### config.mk
export PLATFORM = asap7
export DESIGN_NAME = axi_aw_arbiter
export DESIGN_NICKNAME = d
export VERILOG_FILES = /design/src/rtl/axi_aw_arbiter.sv
export SDC_FILE = /design/constraint.sdc
export NUM_CORES = 1
export LEC_CHECK = 0
export ABC_AREA = 1
export BUFFER_PORTS_ARGS = -buffer_cell BUFx2_ASAP7_75t_R
export CAP_MARGIN = 25
export CELL_PAD_IN_SITES_DETAIL_PLACEMENT = 1
export CELL_PAD_IN_SITES_GLOBAL_PLACEMENT = 2
export CORE_AREA = 1.2 1.2 14.3 14.5
export CORNER = WC
export DETAILED_ROUTE_END_ITERATION = 6
export DIE_AREA = 0 0 15.5 15.7
export PLACE_DENSITY = 0.88
export SYNTH_ARGS = -nofsm -noshare
export SYNTH_HDL_FRONTEND = slang
export SYNTH_SLANG_ARGS = --single-unit
### constraint.sdc
# times in ps, capacitances in fF
create_clock -name aclk -period 505 [get_ports aclk]
set_clock_uncertainty 10 [all_clocks]
set_input_delay 101 -clock aclk [delete_from_list [all_inputs] [get_ports aclk]]
set_output_delay 101 -clock aclk [all_outputs]
set_load 1 [all_outputs]
### src/rtl/axi_aw_arbiter.sv
// Round-robin write arbiter: NUM_MST AXI masters share one slave AW/W port, B routed back by ID index.
// Optional watchdog enabled by defining AXI_AW_ARB_TIMEOUT_EN (otherwise timeout_err is tied to 0).

module axi_aw_arbiter #(
    parameter int NUM_MST = 4,
    parameter int ADDR_W  = 8,
    parameter int ID_W    = 8,
    parameter int DATA_W  = 8,
    localparam int IDX_W  = $clog2(NUM_MST),
    localparam int AW_W   = ID_W + ADDR_W + 13,
    localparam int W_W    = DATA_W + DATA_W / 8 + 1
) (
    input  logic                      aclk,
    input  logic                      areset,
    input  logic [NUM_MST-1:0]        m_awvalid,
    output logic [NUM_MST-1:0]        m_awready,
    input  logic [NUM_MST*AW_W-1:0]   m_aw,
    output logic                      s_awvalid,
    input  logic                      s_awready,
    output logic [AW_W+IDX_W-1:0]     s_aw,
    input  logic [NUM_MST-1:0]        m_wvalid,
    output logic [NUM_MST-1:0]        m_wready,
    input  logic [NUM_MST*W_W-1:0]    m_w,
    output logic                      s_wvalid,
    input  logic                      s_wready,
    output logic [W_W-1:0]            s_w,
    input  logic                      s_bvalid,
    output logic                      s_bready,
    input  logic [ID_W+IDX_W-1:0]     s_bid,
    input  logic [1:0]                s_bresp,
    output logic [NUM_MST-1:0]        m_bvalid,
    input  logic [NUM_MST-1:0]        m_bready,
    output logic [ID_W-1:0]           m_bid,
    output logic [1:0]                m_bresp,
    output logic [NUM_MST-1:0]        grant,
    output logic                      timeout_err
);

    typedef enum logic [1:0] {IDLE, ADDR, DATA} state_t;

    state_t           state;
    logic [IDX_W-1:0] gidx;
    logic [IDX_W-1:0] last_idx;
    logic [IDX_W-1:0] nxt_idx;
    logic [IDX_W-1:0] bk;
    logic             aw_hs;
    logic             w_hs;
    logic             w_last_hs;

    // Nearest requester after 'last' wins; 'last' itself has lowest priority.
    function automatic logic [IDX_W-1:0] rr_pick(input logic [NUM_MST-1:0] req,
                                                 input logic [IDX_W-1:0]   last);
        logic [IDX_W-1:0] pick;
        logic [IDX_W-1:0] ix;
        int               idx;
        pick = last;
        for (int n = NUM_MST; n >= 1; n--) begin
            idx = (int'(last) + n) % NUM_MST;
            ix  = IDX_W'(idx);
            if (req[ix]) pick = ix;
        end
        return pick;
    endfunction

    assign nxt_idx   = rr_pick(m_awvalid, last_idx);
    assign aw_hs     = s_awvalid & s_awready;
    assign w_hs      = s_wvalid & s_wready;
    assign w_last_hs = w_hs & s_w[0];

    always_ff @(posedge aclk or posedge areset) begin
        if (areset) begin
            state    <= IDLE;
            gidx     <= '0;
            last_idx <= IDX_W'(NUM_MST - 1);
            grant    <= '0;
        end else begin
            case (state)
                IDLE: begin
                    if (|m_awvalid) begin
                        gidx  <= nxt_idx;
                        grant <= NUM_MST'(1) << nxt_idx;
                        state <= ADDR;
                    end
                end
                // A granted master that drops awvalid simply keeps us waiting here.
                ADDR: begin
                    if (aw_hs) state <= DATA;
                end
                DATA: begin
                    if (w_last_hs) begin
                        last_idx <= gidx;
                        grant    <= '0;
                        state    <= IDLE;
                    end
                end
                default: begin
                    grant <= '0;
                    state <= IDLE;
                end
            endcase
        end
    end

    always_comb begin
        m_awready = '0;
        s_awvalid = 1'b0;
        s_aw      = '0;
        m_wready  = '0;
        s_wvalid  = 1'b0;
        s_w       = '0;
        case (state)
            ADDR: begin
                s_awvalid       = m_awvalid[gidx];
                s_aw            = {gidx, m_aw[int'(gidx)*AW_W +: AW_W]};
                m_awready[gidx] = s_awready;
            end
            DATA: begin
                s_wvalid       = m_wvalid[gidx];
                s_w            = m_w[int'(gidx)*W_W +: W_W];
                m_wready[gidx] = s_wready;
            end
            default: ;
        endcase
    end

    // B path is independent of the FSM; unknown indices are accepted and discarded.
    assign bk      = s_bid[ID_W+IDX_W-1:ID_W];
    assign m_bid   = s_bid[ID_W-1:0];
    assign m_bresp = s_bresp;

    always_comb begin
        m_bvalid = '0;
        s_bready = 1'b1;
        for (int i = 0; i < NUM_MST; i++) begin
            if (bk == IDX_W'(i)) begin
                m_bvalid[i] = s_bvalid;
                s_bready    = m_bready[i];
            end
        end
        if (areset) begin
            m_bvalid = '0;
            s_bready = 1'b0;
        end
    end

`ifdef AXI_AW_ARB_TIMEOUT_EN
    logic [15:0] wd_cnt;
    logic        wd_err;

    function automatic logic [15:0] sat_inc16(input logic [15:0] v);
        return (v == 16'hFFFF) ? v : v + 16'd1;
    endfunction

    always_ff @(posedge aclk or posedge areset) begin
        if (areset) begin
            wd_cnt <= '0;
            wd_err <= 1'b0;
        end else begin
            if (state == IDLE || aw_hs || w_hs) wd_cnt <= '0;
            else                                wd_cnt <= sat_inc16(wd_cnt);
            if (wd_cnt == 16'hFFFF) wd_err <= 1'b1;
        end
    end

    assign timeout_err = wd_err;
`else
    assign timeout_err = 1'b0;
`endif

endmodule

==> flow_summary.toml, run 1 <==
[outcome]
status = "finished with violations"
violations = "setup timing"

[global_routing]
gr-total-overflow = 0
grt_pass1_wl_um = 2490
grt_pass1_vias = 4267
grtUsageTotal_pct = 8.22
grt_max_degree = 24

[route]
drc = 0
wirelength_um = 1740
wl_per_cell_um = 2.72
m3_length_um = 763
ant_nets = 0
drt-pass1-iter-count = 2
drtIter0Drc = 37
wl_m4_um = 210
vias = 4243
routed_via_density = 6.63
drt-m2-wl_um = 578

[sta]
finalWorstSetupSlack_ps = -16.1
fmax_mhz = 1920
worst_pin_slew_ps = 117
period_share_pct = 103
slew_headroom_pct = 63.6
drv_slew = 0
whs_ps = 86.4
period_minus_slack_ps = 521
tns_ps = -456
rsz0062_at_grt = "yes"
setup_viol = 40
finalHoldViolCount = 0

[final_layout]
area_growth_pct = 69.7
mostFrequentLayoutCell = "BUFx2"
antennaDiodeCount = 0
layout_common_cells = "212 x BUFx2, 43 x AO22x1, 41 x OA21x2"
postLayoutCoreUtil_pct = 33.5
layoutNonFillerInstCount = 640
final_nets = 731
layout-drive-gt1-share_pct = 67.8

[yosys]
synth_area_per_cell_um2 = 0.113
syn-instance-count = 294
netlist_area_um2 = 33.3
yosys_warnings = 1
yosysTopAreaCellShare_pct = 29.9
synth_simple_gate_area_share_pct = 18.2
ys_ff_latch = 10
synth-adder-area-share_pct = 0
synth_cell_type_count = 33
ys_seq_area_share_pct = 11.4
synth_area_leaders = "AO22x1 30%, OA21x2 13%, DFFASRHQNx1 11%"
yosysTopAreaCell = "AO22x1"
synth_compound_area_share_pct = 56.2
synthXorXnorAreaFrac_pct = 1.01
synth_comb_area_leader = "compound AO/OA/AOI/OAI gates"

[power]
power.leakage_nw = 760
vdd_drop_max_v = 0.00149
power_density_nw_per_um2 = 7810

[floorplan]
initial_utilization_pct = 19.8
rows = 48
pin_count = 256
die_area_um2 = 243
dieHeight_um = 15.7
core_area_um2 = 169
fp.dieW_um = 15.5

[hold_path]
min_from = "s_awready"
hold_class = "input pin to flop"
worstHoldPathCells = 3
whs_endpoint = "state[0]$_DFFE_PP0P_"

[setup_path]
r2r-end = "grant[2]$_DFFE_PP0P_"
critPathKind = "flop to primary output"
r2r_slack_ps = 33
required_ps = 394
rr_worst_depth = 10
regToRegStartpoint = "gidx[1]$_DFFE_PP0P_"
startpoint_type = "flop"
crit_path_max_fanout = 7
cp-end-kind = "primary output"
cp_data_arrival_time_ps = 410

[clock_network]
cts_tree = "done"
clk_latency_ps = 67
clockBufferDepth = 2
clock-sinks = 10
root_buffer = "BUFx4"
htreeDepth = 1
cts_buffers = 3
clk_pin_slew_worst_paths_ps = 22

[place]
portBuffers = 234
post-place-cells = 611
place_congestion = 0.541
hpwlAfterDp_um = 1350

[run]
cap_violations = 0
-- per-stage QoR --
| step | area (µm²) | setup slack [ps] | power, mW |
|---|---|---|---|
| floorplan | 33.7 | 88.5 | 0.278 |
| global placement | 51.8 | 13.9 | 0.352 |
| detailed placement | 51.8 | 6.21 | 0.357 |
| CTS | 55.7 | -14.7 | 0.432 |
| global route | 56.5 | -29.4 | 0.465 |
| finish | 56.5 | -16.1 | 0.442 |
-- logic make-up after synthesis --
family | count (synthesis)
AO/OA/AOI/OAI | 156
AND/OR/NAND/NOR | 63
buffers and inverters | 61
flip-flops | 10
XOR/XNOR | 2
other | 2
-- critical path, stage by stage, from the launching register on --
cell	delay [ps]
DFFASRHQNx1	100
BUFx6f	44
INVx5	18
NOR2x2	32
BUFx6f	41
AO22x2	40
OA21x2	36
BUFx3	28
-- repair_timing --
action / 4_1_cts / 5_1_grt
pin swaps: 47 / 24
setup endpoints to repair: 43 / 46
hold buffers: 0 / 0
resized for setup: 77 / 25
cloned: 11 / 1
setup buffers: 10 / 4
-- worst max-delay path by stage --
stage | cells after the start | to | start | slack, ps
after global routing | 8 | s_awvalid | gidx[1]$_DFFE_PP0P_ | -29
after global placement | 7 | s_w[0] | gidx[0]$_DFFE_PP0P_ | 14
final | 7 | s_aw[26] | gidx[1]$_DFFE_PP0P_ | -16
after floorplan | 6 | s_aw[15] | gidx[0]$_DFFE_PP0P_ | 89
after detailed placement | 7 | s_w[0] | gidx[0]$_DFFE_PP0P_ | 6
after CTS | 7 | s_aw[14] | gidx[1]$_DFFE_PP0P_ | -15
-- synth_stat cells (all sizes together) --
cell and instances:
BUF 35, DFFASRHQN 10, AND2 8, NOR2 18
INV 26, AOI211 1, OAI22 1, TIEHI 1
AOI21 6, OA21 41, AND4 3, OR4 1
NAND3 3, NAND2 13, OR2 1, OAI21 19
AO22 76, XNOR2 1, AND3 14, XOR2 1
AOI22 5, AO21 7, OR3 2, TIELO 1
-- cell type report --
| type | instances | area, µm² |
|---|---|---|
| clock buffer | 3 | 0.306 |
| fill | 1068 | 112 |
| inverter | 26 | 1.27 |
| multi-input combinational | 224 | 26.2 |
| sequential | 10 | 3.79 |
| tap | 96 | 2.80 |
| tie | 11 | 0.481 |
| timing repair buffer | 270 | 21.7 |
-- registers in the layout, indices dropped and copies added, names as in the netlist --
register and flops:
last_idx 2, gidx 2, grant 4, state 2
-- where the power goes --
part / leakage, nW / internal, mW / switching, mW
Clock: 4.95 / 0.00832 / 0.00561
Combinational: 733 / 0.205 / 0.189
Sequential: 22.8 / 0.0274 / 0.00609
-- metal layers --
metal	global-route usage [%]	vias up	share of wire [%]
M6	0.0258	0	0
M4	3.72	158	12
M5	4.70	2	11
M7	0	-	0
M3	15.9	361	44
M2	16.0	2146	33
M1	-	1576	-
(Power assumes the default switching activity.)
==> run 2: changes to the inputs <==
BUFFER_PORTS_ARGS = default   (was -buffer_cell BUFx2_ASAP7_75t_R)
CORE_AREA = 1.2 1.2 11.6 11.8   (was 1.2 1.2 14.3 14.5)
DIE_AREA = 0 0 12.8 13   (was 0 0 15.5 15.7)
DONT_BUFFER_PORTS = 1   (was default)
PLACE_DENSITY = 0.85   (was 0.88)
==> run 2 against run 1 <==
Sequential share of layout area increased by 4.2 points. Worst hold slack got worse by 36 ps. Count of clock-buffer cells in the layout unchanged. Critical path type unchanged. The flow now finishes without violations. Maximum frequency increased by 5.4%. Final cell count decreased by 43%. Register-to-register slack got worse by 14 ps. First-iteration DRC count increased by 11%. Wire length decreased by 31%. Critical path depth decreased by 2. Clock power decreased by 26%. Design area decreased by 38%.
==> flow_summary.toml, run 2 (synthesized netlist as in run 1, its figures left out) <==
[final_layout]
fillCellCount = 632
largest_register_ffs = 4
antennaDiodeCount = 0
regMostFlops = "grant"
final_nets = 476
mostFrequentLayoutCell = "AO22x1"
layout_common_cells = "76 x AO22x1, 41 x OA21x2, 22 x INVx1"
layout-drive-gt1-share_pct = 28.0
area_growth_pct = 4.77

[clock_network]
cts_tree = "done"
clock-sinks = 10
postCtsHoldBufs = 0
clk_latency_ps = 56
clockBufferDepth = 2
root_buffer = "BUFx2"
cts_buffers = 3
clk_pin_slew_worst_paths_ps = 27
htreeDepth = 1

[sta]
drv_slew = 0
worst_pin_slew_ps = 118
finalWorstSetupSlack_ps = 10.7
period_minus_slack_ps = 494
fmax_mhz = 2020
rsz0062_at_grt = "yes"
tns_ps = 0
finalHoldViolCount = 0
period_share_pct = 97.9
setup_viol = 0
slew_headroom_pct = 63.0

[floorplan]
core_area_um2 = 106
dieHeight_um = 13
initial_utilization_pct = 31.5
pin_count = 256
rows = 38
die_area_um2 = 166
fp.dieW_um = 12.8

[run]
cap_violations = 0

[setup_path]
cp_slowest_cell = "DFFASRHQNx1"
critPathMaxStageDelay_ps = 124
critPathKind = "flop to primary output"
cp_data_arrival_time_ps = 383
r2r_slack_ps = 19
required_ps = 394
cp-end-kind = "primary output"
crit_path_max_fanout = 29
rr_worst_depth = 10
path_cells = "BUFx3 -> NOR2x2 -> BUFx6f -> AO22x1 -> OA21x2"
startpoint_type = "flop"
r2r-end = "grant[1]$_DFFE_PP0P_"
regToRegStartpoint = "gidx[0]$_DFFE_PP0P_"

[route]
vias = 3061
drc = 0
drt-pass1-iter-count = 3
wirelength_um = 1200
drtIter0Drc = 41
routed_via_density = 8.39
ant_nets = 0
wl_per_cell_um = 3.30

[hold_path]
hold_class = "input pin to flop"
whs_endpoint = "state[0]$_DFFE_PP0P_"
worstHoldPathCells = 2
min_from = "s_awready"

[global_routing]
gr-total-overflow = 0
grtUsageTotal_pct = 7.85
grt_max_degree = 44
grt_pass1_vias = 2959
grt_pass1_wl_um = 1670

[place]
portBuffers = 0
dpl_worst_slack_ps = 14.3
hpwlAfterDp_um = 1040
place_congestion = 0.540

[power]
vdd_drop_max_v = 0.00211
power_density_nw_per_um2 = 8940
finalPower_mw = 0.312
power.leakage_nw = 354

[outcome]
status = "finished, final reports clean"
[run 2: changes by cell type in the layout (fill, tap and decap cells not counted), sizes merged]
cell,before,now
AND2,10,8
NOR2,19,18
BUF,273,21
[run 2: worst max-delay path, delay by kind of cell (launching register included)]
family,cells,cell delay (ps)
AOI/OAI and AO/OA,2,89
buffers and inverters,2,88
DFF,1,124
and+or+nand+nor,1,20
[run 2: per-layer routing]
layer  wire (µm)  GRT usage (%)
M5           152           4.59
M4           215           5.22
M2           354           14.9
M6             1         0.0746
M3           480           14.2
M7             0              0
[run 2: report_power, final]
part	switching, mW	internal, mW	leakage [nW]
registers	0.00805	0.0274	22.8
clock network	0.00552	0.00475	2.83
logic	0.151	0.115	329
[run 2: how the worst max path moves through the flow]
stage	start	endpoint	slack, ps	cells after the start
4_1_cts	gidx[0]$_DFFE_PP0P_	s_awvalid	-0.2	5
3_5_place_dp	gidx[1]$_DFFE_PP0P_	grant[1]$_DFFE_PP0P_	14	7
5_1_grt	gidx[0]$_DFFE_PP0P_	s_aw[13]	-6	5
3_3_place_gp	gidx[1]$_DFFE_PP0P_	grant[1]$_DFFE_PP0P_	35	7
2_1_floorplan	gidx[0]$_DFFE_PP0P_	s_aw[15]	89	6
6_report	gidx[0]$_DFFE_PP0P_	s_aw[13]	11	5
[run 2: what timing repair did]
| item | CTS | global route |
|---|---|---|
| resized for setup | 4 | 8 |
| pin swaps | 1 | 1 |
| endpoints found under the setup margin | 40 | 42 |
| setup buffers | 5 | 2 |
| gates cloned | 0 | 0 |
[run 2: area by class of cell]
type                    count  area, µm²  area share [%]
multi-input cells         221       25.3            72.4
flip-flops and latches     10       3.79            10.9
well taps                  76       2.22            6.35
repair buffers             18       1.66            4.76
inverters                  26       1.27            3.63
tie cells                  11      0.481            1.38
clock buffers               3      0.219           0.627
[run 2: per-stage QoR]
| stage | utilization (%) | hold WS [ps] | instances | area, µm² |
|---|---|---|---|---|
| after global routing | 33.0 | 47.0 | 365 | 34.9 |
| after global placement | 32.0 | 94.1 | 355 | 33.8 |
| after CTS | 32.6 | 49.7 | 363 | 34.5 |
| after detailed placement | 32.0 | 96.2 | 355 | 33.8 |
| final | 33.0 | 50.2 | 365 | 34.9 |
| after floorplan | - | 87.9 | 303 | 33.7 |
